## config.mk

```make
export PLATFORM = ihp-sg13g2
export DESIGN_NAME = vga_timing_gen
export DESIGN_NICKNAME = d
export VERILOG_FILES = /design/src/rtl/vga_timing_gen.sv
export SDC_FILE = /design/constraint.sdc
export NUM_CORES = 1
export LEC_CHECK = 0
export BUFFER_PORTS_ARGS = -buffer_cell sg13g2_buf_2
export CAP_MARGIN = 15
export CELL_PAD_IN_SITES_DETAIL_PLACEMENT = 0
export CELL_PAD_IN_SITES_GLOBAL_PLACEMENT = 2
export CORE_UTILIZATION = 37
export DETAILED_ROUTE_END_ITERATION = 8
export HOLD_SLACK_MARGIN = 0.06
export PLACE_DENSITY_LB_ADDON = 0.1
export SLEW_MARGIN = 20
export SYNTH_ARGS = -nofsm -noshare
export SYNTH_HDL_FRONTEND = slang
export SYNTH_SLANG_ARGS = --single-unit
```

## constraint.sdc

```tcl
create_clock -name clk -period 1.7 [get_ports clk]
set_clock_uncertainty 0.1 [all_clocks]
set_input_delay 0.34 -clock clk [delete_from_list [all_inputs] [get_ports clk]]
set_output_delay 0.34 -clock clk [all_outputs]
set_load 0.02 [all_outputs]
```

## src/rtl/vga_timing_gen.sv

```systemverilog
// VGA raster timing generator: pixel-rate divider, h/v counters,
// registered active-low syncs and bright gate, frame strobe, and a
// pixel-tick delay line that aligns sync/bright with registered ROM data.
module vga_timing_gen #(
  parameter int unsigned CLK_DIV  = 4,
  parameter int unsigned H_SYNC   = 96,
  parameter int unsigned H_BP     = 48,
  parameter int unsigned H_ACTIVE = 640,
  parameter int unsigned H_TOTAL  = 800,
  parameter int unsigned V_SYNC   = 2,
  parameter int unsigned V_BP     = 33,
  parameter int unsigned V_ACTIVE = 480,
  parameter int unsigned V_TOTAL  = 525,
  parameter int unsigned DELAY    = 1
) (
  input  logic       clk,
  input  logic       rst,
  output logic       pixel_tick,
  output logic [9:0] hCount,
  output logic [9:0] vCount,
  output logic       bright,
  output logic       hSync,
  output logic       vSync,
  output logic       frame_tick,
  output logic       bright_d,
  output logic       hSync_d,
  output logic       vSync_d
);

  localparam int unsigned DW = (CLK_DIV > 1) ? $clog2(CLK_DIV) : 1;
  localparam logic [DW-1:0] DIV_LAST = DW'(CLK_DIV - 1);
  localparam logic [9:0] H_LAST      = 10'(H_TOTAL - 1);
  localparam logic [9:0] V_LAST      = 10'(V_TOTAL - 1);
  localparam logic [9:0] H_SYNC_END  = 10'(H_SYNC);
  localparam logic [9:0] V_SYNC_END  = 10'(V_SYNC);
  localparam logic [9:0] H_ACT_FIRST = 10'(H_SYNC + H_BP);
  localparam logic [9:0] H_ACT_LAST  = 10'(H_SYNC + H_BP + H_ACTIVE - 1);
  localparam logic [9:0] V_ACT_FIRST = 10'(V_SYNC + V_BP);
  localparam logic [9:0] V_ACT_LAST  = 10'(V_SYNC + V_BP + V_ACTIVE - 1);

  logic [DW-1:0] div_cnt;
  logic [9:0]    h_nxt;
  logic [9:0]    v_nxt;
  logic          frame_wrap;

  assign pixel_tick = (div_cnt == DIV_LAST);

  // Pixel-rate divider: counts 0..CLK_DIV-1 and wraps.
  always_ff @(posedge clk) begin
    if (rst) begin
      div_cnt <= '0;
    end else if (pixel_tick) begin
      div_cnt <= '0;
    end else begin
      div_cnt <= div_cnt + DW'(1);
    end
  end

  // Next counter values; equality compares so a wrap can never be skipped.
  always_comb begin
    h_nxt      = hCount;
    v_nxt      = vCount;
    frame_wrap = 1'b0;
    if (pixel_tick) begin
      if (hCount == H_LAST) begin
        h_nxt = '0;
        if (vCount == V_LAST) begin
          v_nxt      = '0;
          frame_wrap = 1'b1;
        end else begin
          v_nxt = vCount + 10'd1;
        end
      end else begin
        h_nxt = hCount + 10'd1;
      end
    end
  end

  // Counters plus syncs/bright decoded from the next counter values, so all
  // of them switch on the same edge without a combinational output path.
  always_ff @(posedge clk) begin
    if (rst) begin
      hCount     <= '0;
      vCount     <= '0;
      hSync      <= 1'b0;
      vSync      <= 1'b0;
      bright     <= 1'b0;
      frame_tick <= 1'b0;
    end else begin
      hCount     <= h_nxt;
      vCount     <= v_nxt;
      hSync      <= (h_nxt >= H_SYNC_END);
      vSync      <= (v_nxt >= V_SYNC_END);
      bright     <= (h_nxt >= H_ACT_FIRST) && (h_nxt <= H_ACT_LAST) &&
                    (v_nxt >= V_ACT_FIRST) && (v_nxt <= V_ACT_LAST);
      frame_tick <= frame_wrap;
    end
  end

  generate
    if (DELAY == 0) begin : g_nodelay
      assign hSync_d  = hSync;
      assign vSync_d  = vSync;
      assign bright_d = bright;
    end else begin : g_delay
      // Each stage holds {hSync, vSync, bright}; reset state matches (0,0).
      logic [2:0] dly [DELAY];

      // Delay line advanced once per pixel.
      always_ff @(posedge clk) begin
        if (rst) begin
          for (int unsigned i = 0; i < DELAY; i++) dly[i] <= '0;
        end else if (pixel_tick) begin
          dly[0] <= {hSync, vSync, bright};
          for (int unsigned i = 1; i < DELAY; i++) dly[i] <= dly[i-1];
        end
      end

      assign {hSync_d, vSync_d, bright_d} = dly[DELAY-1];
    end
  endgenerate

endmodule

```

### Yosys cells after proc, flatten, opt, wreduce, memory -nomap -nowiden

Memories as Yosys holds them, arrays and structs flattened.
Index checks and enable logic that the tools add are counted.

* register bits: 26
* bits in writable memories: 3
* logic and storage cells: 41
* memories: 1

Memories
* g_delay.dly: depth 1, width 3, rd ports 1, clocked after Yosys merged registers in 0, write ports 1, RTL line 107 `logic [2:0] dly [DELAY];`

* $add $sub $neg: 3
* magnitude comparators: 6
* equal/unequal tests: 3
* multiplexer cells: 13
* bitwise operators: 2
* reduce and logical (&&, ||, !) cells: 6

Operator list (number)
* 10-bit 2-to-1 mux: 5
* 10-bit by 1-bit adder with 10-bit output, second input constant: 2
* 10-bit == test, second input constant: 2
* 10-bit less-or-equal comparator, second input constant: 2
* 10-bit by 2-bit greater-or-equal comparator with 1-bit output, second input constant: 1
* 10-bit by 6-bit greater-or-equal comparator with 1-bit output, second input constant: 1
* 10-bit by 7-bit greater-or-equal comparator with 1-bit output, second input constant: 1
* 10-bit by 8-bit greater-or-equal comparator with 1-bit output, second input constant: 1
* 1-bit 2-to-1 mux: 7
* 3-bit OR reduction: 2
* 1-bit logical AND: 3
* 3-bit 2-to-1 mux: 1
* 2-bit by 1-bit adder with 2-bit output, second input constant: 1
* 2-bit == test, second input constant: 1
* 1-bit NOT: 2
* 2-bit OR reduction: 1

### Longest topological paths before layout

Gate-level depths: netlist of run 1.

* depth in word-level cells: 7
* depth in mapped cells: 8
* gate-level depth less buffers: 6

### Least setup slack after synthesis of run 1

No wires, ideal clock.

* path type: reg2reg
* from: register hCount[0]
* to: register bright
* arrival time: 1.257 ns
* data required time: 1.484 ns
* setup slack: 0.227 ns
* stages on the path, launching flop included: 7
* period minus slack after synthesis: 1.473 ns
* cell sequence: dfrbpq_1 > and4_2 > nand4_1 > or3_1 > xnor2_1 > a221oi_1 > or2_1

* longest elaborated chain between the ends: 7
* elaborated cells between the ends (all ways): 13

RTL lines
* start: declaration: RTL line 19 `output logic [9:0] hCount,`
* start signal: assignment: RTL line 90 `hCount <= h_nxt;`
* 10-bit by 1-bit adder with 10-bit output or 10-bit == test (tied branches): RTL line 74, 65
* 10-bit 2-to-1 mux: RTL line 65 `if (hCount == H_LAST) begin`
* 10-bit 2-to-1 mux: RTL line 64 `if (pixel_tick) begin`
* 10-bit by 8-bit greater-or-equal comparator with 1-bit output or 10-bit less-or-equal comparator (tied branches): RTL line 94 `bright <= (h_nxt >= H_ACT_FIRST) && (h_nxt <= H_ACT_LAST) &&`
* 1-bit logical AND (2 in series): RTL line 94
* 1-bit logical AND (*): RTL line 95 `(v_nxt >= V_ACT_FIRST) && (v_nxt <= V_ACT_LAST);`
* end signal: assignment: RTL line 94
* end: declaration: RTL line 21 `output logic bright,`

Every way passes the cells marked *; elsewhere a longest branch is shown, timed or not.
A chain may end at the register's enable or synchronous reset.

### Worst setup path after layout of run 1

Ends and elaborated chain as after synthesis.

==> results_dict.tcl, run 1 <==
set metrics [dict create \
    wl_metal2_mm 2.86 \
    io_pins 30 \
    grt_antenna_before_repair 0 \
    pre_cts_ws_ns 0.180 \
    synthToLayoutAreaGrowth_pct 21.7 \
    worstPathArrival_ns 1.55 \
    diodes 0 \
    tightestPinTransition_ns 0.285 \
    die_x_um 123 \
    tap_cells 0 \
    initial_core_util_pct 39.1 \
    relSlewSlack_pct 88.7 \
    critPathBufInv 0 \
    holdBufCountCts 0 \
    io_buffers 29 \
    cp-start-kind "register" \
    h-tree-depth 3 \
    cts_setup_buffers 0 \
    fin_crit_ns 1.54 \
    fin_total_pwr_w 0.00133 \
    firstDrtPassIters 4 \
    yosys-top-cells-count "29 x dfrbpq_1, 23 x nor2_1, 18 x nand2_1, 12 x xnor2_1, 10 x a21oi_1" \
    vias_per_cell 5.48 \
    hp-class "reg2reg" \
    place_inst 232 \
    syn_area_per_cell_um2 16.5 \
    yosys_warnings 1 \
    netlist_area_um2 2840 \
    p_per_area_nw_per_um2 386 \
    vias 1337 \
    drc 0 \
    yosys.area.top_type "dfrbpq_1" \
    die_h_um 123 \
    cts_made_buffers 9 \
    endpoint_kind "register" \
    maxCapViolations 0 \
    r2r_setup_slack_ns 0.16 \
    slew_viol_final 0 \
    cts_tree "done" \
    ys_types 32 \
    grt_usage_pct 5.27 \
    metal3_length_mm 2.42 \
    hpwl_mm 4.21 \
    critical_path.top_delay_family "simple AND/OR/NAND/NOR gates" \
    row_count 22 \
    drv_fanout 0 \
    maxUsedRoutingLayer "Metal4" \
    yosysMostFrequentCell "dfrbpq_1" \
    critPathMaxFanout 5 \
    syn_inst 172 \
    required_ns 1.71 \
    ys_ff_latch 29 \
    setup_viol 0 \
    fin_setup_tns_ns 0 \
    wl_metal4_um 76 \
    fmax_mhz 649 \
    path_class "reg2reg" \
    synth_top_area_share_pct 50.0 \
    gp_congestion 0.474 \
    wl_per_cell_um 22.0 \
    die_area_um2 15000 \
    finish.net_count 245 \
    ant_nets 0 \
    worstPathCellList "nand4_1 -> nor3_1 -> nand2_1 -> or4_1 -> a21oi_1 -> or2_1" \
    stdcell_count 244 \
    grt_pass1_vias 1410 \
    wl_mm 5.36 \
    synth-seq-area-share_pct 50.0 \
    clkSinkCount 29 \
    final_hold_viol_count 0 \
    status "finished clean" \
    drt_iter0_drc 66 \
    grt_max_degree 9 \
    finalCritPeriodShare_pct 90.7 \
    synthTopCellsByArea "dfrbpq_1 50%, xnor2_1 6.1%, nor2_1 5.9%" \
    rsz0062_at_grt "false" \
    clk_pin_slew_worst_paths_ns 0.04 \
    cts_buffer_depth 2 \
    critPathSlowestCell "nor3_1" \
    grt_pass1_wl_mm 8.65 \
    p_leak_nw 244 \
    fp.coreArea_um2 7260 \
    cts_root_buffer "buf_4" \
    overflow 0 \
    cpPeakStageDelay_ns 0.29 \
    final_util_pct 47.6 \
    synth_ff_type "dfrbpq_1" \
    timing.final.ws_setup_ns 0.159 \
    drive_gt1_share_pct 16.8 \
    ir_drop_uv 4060 \
    post_cts_resize_count 0 \
    insertion_delay_ns 0.23 \
]
final cells by class:
cell class                      count  area (um2)
Timing Repair Buffer               39         336
Inverter                            5        27.2
Clock inverter                      3        16.3
Clock buffer                        9         131
Multi-Input combinational cell    130        1320
Fill cell                         477        3800
Tie cell                           29         210
Sequential cell                    29        1420
kinds of logic after synthesis:
kind of cell	Yosys count	share of synthesized area (%)
compound gates	23	8.17
mux	2	1.28
buf+inv	12	3.38
other cells	1	0.255
xor+xnor	18	9.19
flops	29	50.0
simple gates	87	27.8
sequential cells by signal, indices dropped and copies added, names as in the netlist:
register	flops
hCount	10
g_delay.dly	3
div_cnt	2
vCount	10
hSync	1
frame_tick	1
bright	1
vSync	1
metrics by stage:
stage                     hold WS (ns)  area [um2]
after floorplan                  0.181        3050
after global placement           0.181        3310
after detailed placement         0.189        3310
after CTS                        0.200        3460
after global routing             0.221        3460
final                            0.194        3460
worst register-to-register path, delay by kind of cell (launching register included):
family             cells  stage delay, ns
and+or+nand+nor        5            1.02
DFF                    1            0.23
AOI/OAI and AO/OA      1            0.08
cells in the final DEF, fill, tap and decap left out, types with 2 or more instances in the layout:
cell      count
o21ai_1       7
buf_1        10
nor2_1       23
mux2_1        2
and2_1        3
xor2_1        6
xnor2_1      12
a21oi_1      10
a221oi_1      2
nor2b_1       4
tiehi        29
or2_1         2
nand4_1       7
a21o_1        3
nor3_1        8
and3_1        4
nand2_1      18
buf_4         9
dfrbpq_1     29
inv_1         8
and4_1        3
buf_2        29
nand3_1       5
nand2b_1      3
metal layers:
| layer | vias up | global-route usage (%) |
|---|---|---|
| Metal1 | 726 | - |
| Metal2 | 592 | 13.1 |
| Metal3 | 19 | 8.55 |
| Metal4 | 0 | 0 |
| Metal5 | - | 0 |
path summary, 6_finish.rpt:
kind | startpoint | endpoint | depth (start not counted)
worst max-delay path | hCount[0]$_SDFF_PP0_ | bright$_SDFF_PP0_ | 6
worst min-delay path | hSync$_SDFF_PP0_ | g_delay.dly[0][2]$_SDFFCE_PN0P_ | 2
worst max register to register | hCount[0]$_SDFF_PP0_ | bright$_SDFF_PP0_ | 6
worst min register to register | hSync$_SDFF_PP0_ | g_delay.dly[0][2]$_SDFFCE_PN0P_ | 2
report_power, final:
group / switching, W / internal, W
logic: 0.0000207 / 0.00000687
registers: 0.00000424 / 0.000929
clock network: 0.000175 / 0.000198
total: 0.000200 / 0.00113
Note: power is estimated with default switching activity, not from simulation.
==> run 2, diff against run 1 <==
--- a/config.mk
+++ b/config.mk
@@ -7,12 +7,10 @@
 export LEC_CHECK = 0
 export BUFFER_PORTS_ARGS = -buffer_cell sg13g2_buf_2
 export CAP_MARGIN = 15
-export CELL_PAD_IN_SITES_DETAIL_PLACEMENT = 0
-export CELL_PAD_IN_SITES_GLOBAL_PLACEMENT = 2
-export CORE_UTILIZATION = 37
+export CORE_UTILIZATION = 56
 export DETAILED_ROUTE_END_ITERATION = 8
 export HOLD_SLACK_MARGIN = 0.06
-export PLACE_DENSITY_LB_ADDON = 0.1
+export PLACE_DENSITY = 0.81
 export SLEW_MARGIN = 20
 export SYNTH_ARGS = -nofsm -noshare
 export SYNTH_HDL_FRONTEND = slang
==> run 2 against run 1 <==
Effect of this change:
- sequential cell count stayed put
- register-to-register slack better by 0.02 ns
- fmax is 1.3% higher
- clock power is 4% lower
- non-clock buffer count is 1 lower
- sequential share of layout area is 0.086 points higher
- largest power group unchanged
- routed wire length is 8.8% lower
- via count is 0.97% higher
- final cell count is 0.41% lower
- global-route usage is 1.4 points higher
==> results_dict.tcl, run 2 (synthesized netlist as in run 1, its figures left out) <==
set metrics [dict create \
    endpoint "hCount[9]$_SDFF_PP0_" \
    required_ns 1.69 \
    p_leak_nw 97.0 \
    die_h_um 106 \
    fin_area_um2 3450 \
    grt_pass1_vias 1345 \
    hpwl_mm 3.89 \
    row_count 18 \
    timing.final.ws_setup_ns 0.179 \
    r2r_cells 6 \
    grt_usage_pct 6.68 \
    tightestPinTransition_ns 0.289 \
    cts_setup_buffers 0 \
    rsz0062_at_grt "false" \
    path_class "reg2reg" \
    r2r_setup_slack_ns 0.18 \
    cp-start-kind "register" \
    layout_common_cells "29 x dfrbpq_1, 29 x tiehi, 29 x buf_2" \
    insertion_delay_ns 0.21 \
    drive_gt1_share_pct 16.9 \
    die_area_um2 11300 \
    post_cts_resize_count 0 \
    io_buffers 29 \
    vias_per_cell 5.56 \
    clk_pin_slew_worst_paths_ns 0.04 \
    finish.net_count 244 \
    overflow 0 \
    grt_max_degree 9 \
    cts_buffer_depth 2 \
    setup_viol 0 \
    status "finished clean" \
    holdBufCountCts 0 \
    wl_mm 4.88 \
    final_hold_viol_count 0 \
    p_per_area_nw_per_um2 382 \
    timing.rr.start "hCount[0]$_SDFF_PP0_" \
    slew_viol_final 0 \
    worstPathArrival_ns 1.51 \
    wl_per_cell_um 20.1 \
    largest_registers "hCount (10), vCount (10), g_delay.dly (3)" \
    fin_crit_ns 1.52 \
    whs_path_depth 2 \
    cts_tree "done" \
    rr_endpoint "hCount[9]$_SDFF_PP0_" \
    relSlewSlack_pct 88.5 \
    diodes 0 \
    crit_start "hCount[0]$_SDFF_PP0_" \
    maxCapViolations 0 \
    clkSinkCount 29 \
    drt_iter0_drc 117 \
    fin_setup_tns_ns 0 \
    endpoint_kind "register" \
    grt_antenna_before_repair 0 \
    initial_core_util_pct 59.2 \
    finalCritPeriodShare_pct 89.5 \
    hp-class "reg2reg" \
    vias 1350 \
    ir_drop_uv 3090 \
    fp.coreArea_um2 4800 \
    synthToLayoutAreaGrowth_pct 21.4 \
    placed_area_um2 3310 \
    cts_root_buffer "buf_4" \
    pre_cts_ws_ns 0.215 \
    firstDrtPassIters 4 \
    io_pins 30 \
    h-tree-depth 3 \
    die_x_um 106 \
    fmax_mhz 657 \
    gp_congestion 0.473 \
    tap_cells 0 \
    drc 0 \
    cts_made_buffers 9 \
    drv_fanout 0 \
    critPathMaxFanout 5 \
    fill_cells 246 \
    grt_pass1_wl_mm 8.00 \
    ant_nets 0 \
]
-- run 2: changes by cell type in the layout (fill, tap and decap cells not counted), sizes merged --
cell  before  now
buf       48   47
-- run 2: cell type report --
type | count | area [um2] | share of cell area (%)
clock inverter | 3 | 16.3 | 0.473
sequential | 29 | 1420 | 41.1
multi-input combinational | 130 | 1320 | 38.2
timing repair buffer | 38 | 328 | 9.51
tie | 29 | 210 | 6.10
inverter | 5 | 27.2 | 0.788
clock buffer | 9 | 131 | 3.78
-- run 2: critical path, cell delays in order, from the launching register on --
cell	delay, ns
dfrbpq_1	0.23
nand4_1	0.26
nor3_1	0.28
and4_1	0.26
nand2_1	0.08
or2_1	0.11
a21oi_1	0.08
-- run 2: through the flow --
step | total power, W | cells | utilization [%] | hold slack [ns]
after CTS | 0.00133 | 243 | 71.9 | 0.202
after global placement | 0.000968 | 231 | 68.9 | 0.188
after detailed placement | 0.000968 | 231 | 68.9 | 0.196
after floorplan | 0.000961 | 200 | - | 0.181
after global routing | 0.00137 | 243 | 71.9 | 0.206
final | 0.00132 | 243 | 71.9 | 0.202
-- run 2: power by group --
group          switching, W   total, W  internal (W)
sequential       0.00000414   0.000933      0.000929
clock              0.000161   0.000359      0.000198
combinational     0.0000198  0.0000263    0.00000655
total              0.000185    0.00132       0.00113
-- run 2: routing by layer --
metal | up-vias | GRT usage [%] | routed length, um
Metal2 | 589 | 17.8 | 2640
Metal1 | 722 | - | -
Metal5 | - | 0 | 0
Metal4 | 0 | 0.131 | 203
Metal3 | 39 | 9.79 | 2040
-- run 2: worst min path at each step --
stage	slack (ns)	startpoint	end
3_5_place_dp	0.20	g_delay.dly[0][1]$_SDFFCE_PN0P_	g_delay.dly[0][1]$_SDFFCE_PN0P_
2_1_floorplan	0.18	div_cnt[0]$_SDFF_PP0_	div_cnt[0]$_SDFF_PP0_
6_report	0.20	g_delay.dly[0][1]$_SDFFCE_PN0P_	g_delay.dly[0][1]$_SDFFCE_PN0P_
3_3_place_gp	0.19	g_delay.dly[0][2]$_SDFFCE_PN0P_	g_delay.dly[0][2]$_SDFFCE_PN0P_
4_1_cts	0.20	rst	hCount[8]$_SDFF_PP0_
5_1_grt	0.21	rst	hCount[8]$_SDFF_PP0_
==> run 3, diff against run 2 <==
--- a/config.mk
+++ b/config.mk
@@ -7,10 +7,10 @@
 export LEC_CHECK = 0
 export BUFFER_PORTS_ARGS = -buffer_cell sg13g2_buf_2
 export CAP_MARGIN = 15
-export CORE_UTILIZATION = 56
+export CORE_UTILIZATION = 50
 export DETAILED_ROUTE_END_ITERATION = 8
 export HOLD_SLACK_MARGIN = 0.06
-export PLACE_DENSITY = 0.81
+export PLACE_DENSITY = 0.74
 export SLEW_MARGIN = 20
 export SYNTH_ARGS = -nofsm -noshare
 export SYNTH_HDL_FRONTEND = slang
==> run 3 against run 2 <==
Effect of this change:
- first-iteration DRC count decreased by 17%
- sequential share of layout area decreased by 0.086 points
- critical path type unchanged
- routed wire length increased by 7.9%
- worst hold slack got worse by 0.0059 ns
- register-to-register slack improved by 0.03 ns
- via count decreased by 0.44%
- clock power about the same
- fmax increased by 2.1%
- global-route usage decreased by 0.31 points
- largest cell class unchanged
- non-clock buffer count unchanged
- sequential cell count unchanged
- setup slack improved by 0.031 ns
==> results_dict.tcl, run 3 (synthesized netlist as in run 1, its figures left out) <==
set metrics [dict create \
    cts_buffer_depth 2 \
    drive_gt1_share_pct 17.3 \
    wl_per_cell_um 21.7 \
    worstPathArrival_ns 1.48 \
    wl_mm 5.27 \
    initial_core_util_pct 52.9 \
    io_buffers 29 \
    fin_crit_ns 1.49 \
    io_pins 30 \
    p_sw_share_pct 14.1 \
    wl_metal4_um 199 \
    critPathSlowestCell "dfrbpq_1" \
    h-tree-depth 3 \
    vias 1344 \
    relSlewSlack_pct 89.4 \
    maxCapViolations 0 \
    tap_cells 0 \
    vias_per_cell 5.53 \
    ir_drop_uv 2810 \
    hp-start "hSync$_SDFF_PP0_" \
    clk_pin_slew_worst_paths_ns 0.04 \
    metal3_length_mm 2.19 \
    hpwl_mm 4.07 \
    status "finished clean" \
    clkSinkCount 29 \
    largest_registers "hCount (10), vCount (10), g_delay.dly (3)" \
    required_ns 1.69 \
    fin_setup_tns_ns 0 \
    cp-start-kind "register" \
    cpPeakStageDelay_ns 0.24 \
    timing.final.ws_setup_ns 0.210 \
    fill_cells 295 \
    layout_common_cells "29 x dfrbpq_1, 29 x tiehi, 29 x buf_2" \
    cts_tree "done" \
    fp.coreArea_um2 5380 \
    drc 0 \
    p_switching_w 0.000186 \
    grt_pass1_wl_mm 8.50 \
    grt_antenna_before_repair 0 \
    p_seq_share_pct 70.7 \
    timing.rr.start "vCount[4]$_SDFF_PP0_" \
    pre_cts_ws_ns 0.170 \
    firstDrtPassIters 4 \
    wl_metal2_mm 2.88 \
    crit_start "vCount[4]$_SDFF_PP0_" \
    holdBufCountCts 0 \
    finalCritPeriodShare_pct 87.7 \
    worstPathCellList "and3_1 -> nand4_1 -> or3_1 -> xnor2_1 -> a221oi_1 -> or2_1" \
    grt_pass1_vias 1357 \
    combinationalPowerShare_pct 2.1 \
    cts_root_buffer "buf_4" \
    overflow 0 \
    path_class "reg2reg" \
    fmax_mhz 671 \
    slew_viol_final 0 \
    power_frac_clock_pct 27.2 \
    row_count 19 \
    ant_nets 0 \
    rsz0062_at_grt "false" \
    gp_congestion 0.485 \
    cts_made_buffers 9 \
    die_area_um2 12200 \
    final_hold_viol_count 0 \
    endpoint_kind "register" \
    die_h_um 110 \
    drt_iter0_drc 97 \
    p_leak_nw 132 \
    grt_max_degree 9 \
    setup_viol 0 \
    grt_usage_pct 6.37 \
    insertion_delay_ns 0.21 \
    diodes 0 \
    finish.net_count 244 \
    critPathMaxFanout 5 \
    p_int_w 0.00113 \
    die_x_um 110 \
    tightestPinTransition_ns 0.266 \
    drv_fanout 0 \
    synthToLayoutAreaGrowth_pct 21.7 \
    hp-class "reg2reg" \
    p_per_area_nw_per_um2 381 \
]
## run 3: final cells by class
| type | instances | area [um2] | area share (%) |
|---|---|---|---|
| flip-flops and latches | 29 | 1420 | 41.1 |
| multi-input cells | 130 | 1330 | 38.3 |
| tie cells | 29 | 210 | 6.08 |
| clock inverters | 3 | 16.3 | 0.472 |
| repair buffers | 38 | 328 | 9.49 |
| clock buffers | 9 | 131 | 3.78 |
| inverters | 5 | 27.2 | 0.787 |
## run 3: critical path, delay by kind of cell (launching register included)
kind / cells / cell delay, ns
xor gates and xnor gates: 1 / 0.13
AOI/OAI and AO/OA: 1 / 0.16
and+or+nand+nor: 4 / 0.75
DFF: 1 / 0.24
## run 3: final timing paths
kind              depth (start not counted)                              end  slack [ns]
setup reg to reg                          6                bright$_SDFF_PP0_        0.21
hold / removal                            2  g_delay.dly[0][2]$_SDFFCE_PN0P_        0.20
hold reg to reg                           2  g_delay.dly[0][2]$_SDFFCE_PN0P_        0.20
setup / recovery                          6                bright$_SDFF_PP0_        0.21
## run 3: per-stage QoR
step | area (um2) | power [W] | cells | util (%) | hold WS, ns
after floorplan | 3050 | 0.000961 | 200 | - | 0.181
after global routing | 3460 | 0.00138 | 243 | 64.3 | 0.225
after global placement | 3310 | 0.000968 | 231 | 61.5 | 0.189
final | 3460 | 0.00132 | 243 | 64.3 | 0.196
after detailed placement | 3310 | 0.000969 | 231 | 61.5 | 0.196
after CTS | 3450 | 0.00133 | 243 | 64.2 | 0.206
## run 3: power by group through the flow
stage | sequential, W | clock (W) | combinational, W
floorplan | 0.000943 | 0 | 0.0000182
global placement | 0.000942 | 0 | 0.0000258
detailed placement | 0.000943 | 0 | 0.0000262
CTS | 0.000933 | 0.000372 | 0.0000263
global route | 0.000932 | 0.000413 | 0.0000318
finish | 0.000933 | 0.000359 | 0.0000272
## run 3: what timing repair did
item / 4_1_cts / 5_1_grt
resized for setup: 0 / 1
endpoints found under the hold margin: 0 / 0
setup buffers: 0 / 0
endpoints found under the setup margin: 0 / 1
## run 3: routing by layer
metal	global-route usage [%]	vias to the layer above	part of all wire, %
Metal5	0	-	0
Metal4	0	0	3.8
Metal3	9.28	35	42
Metal2	17.3	583	55
Metal1	-	726	-
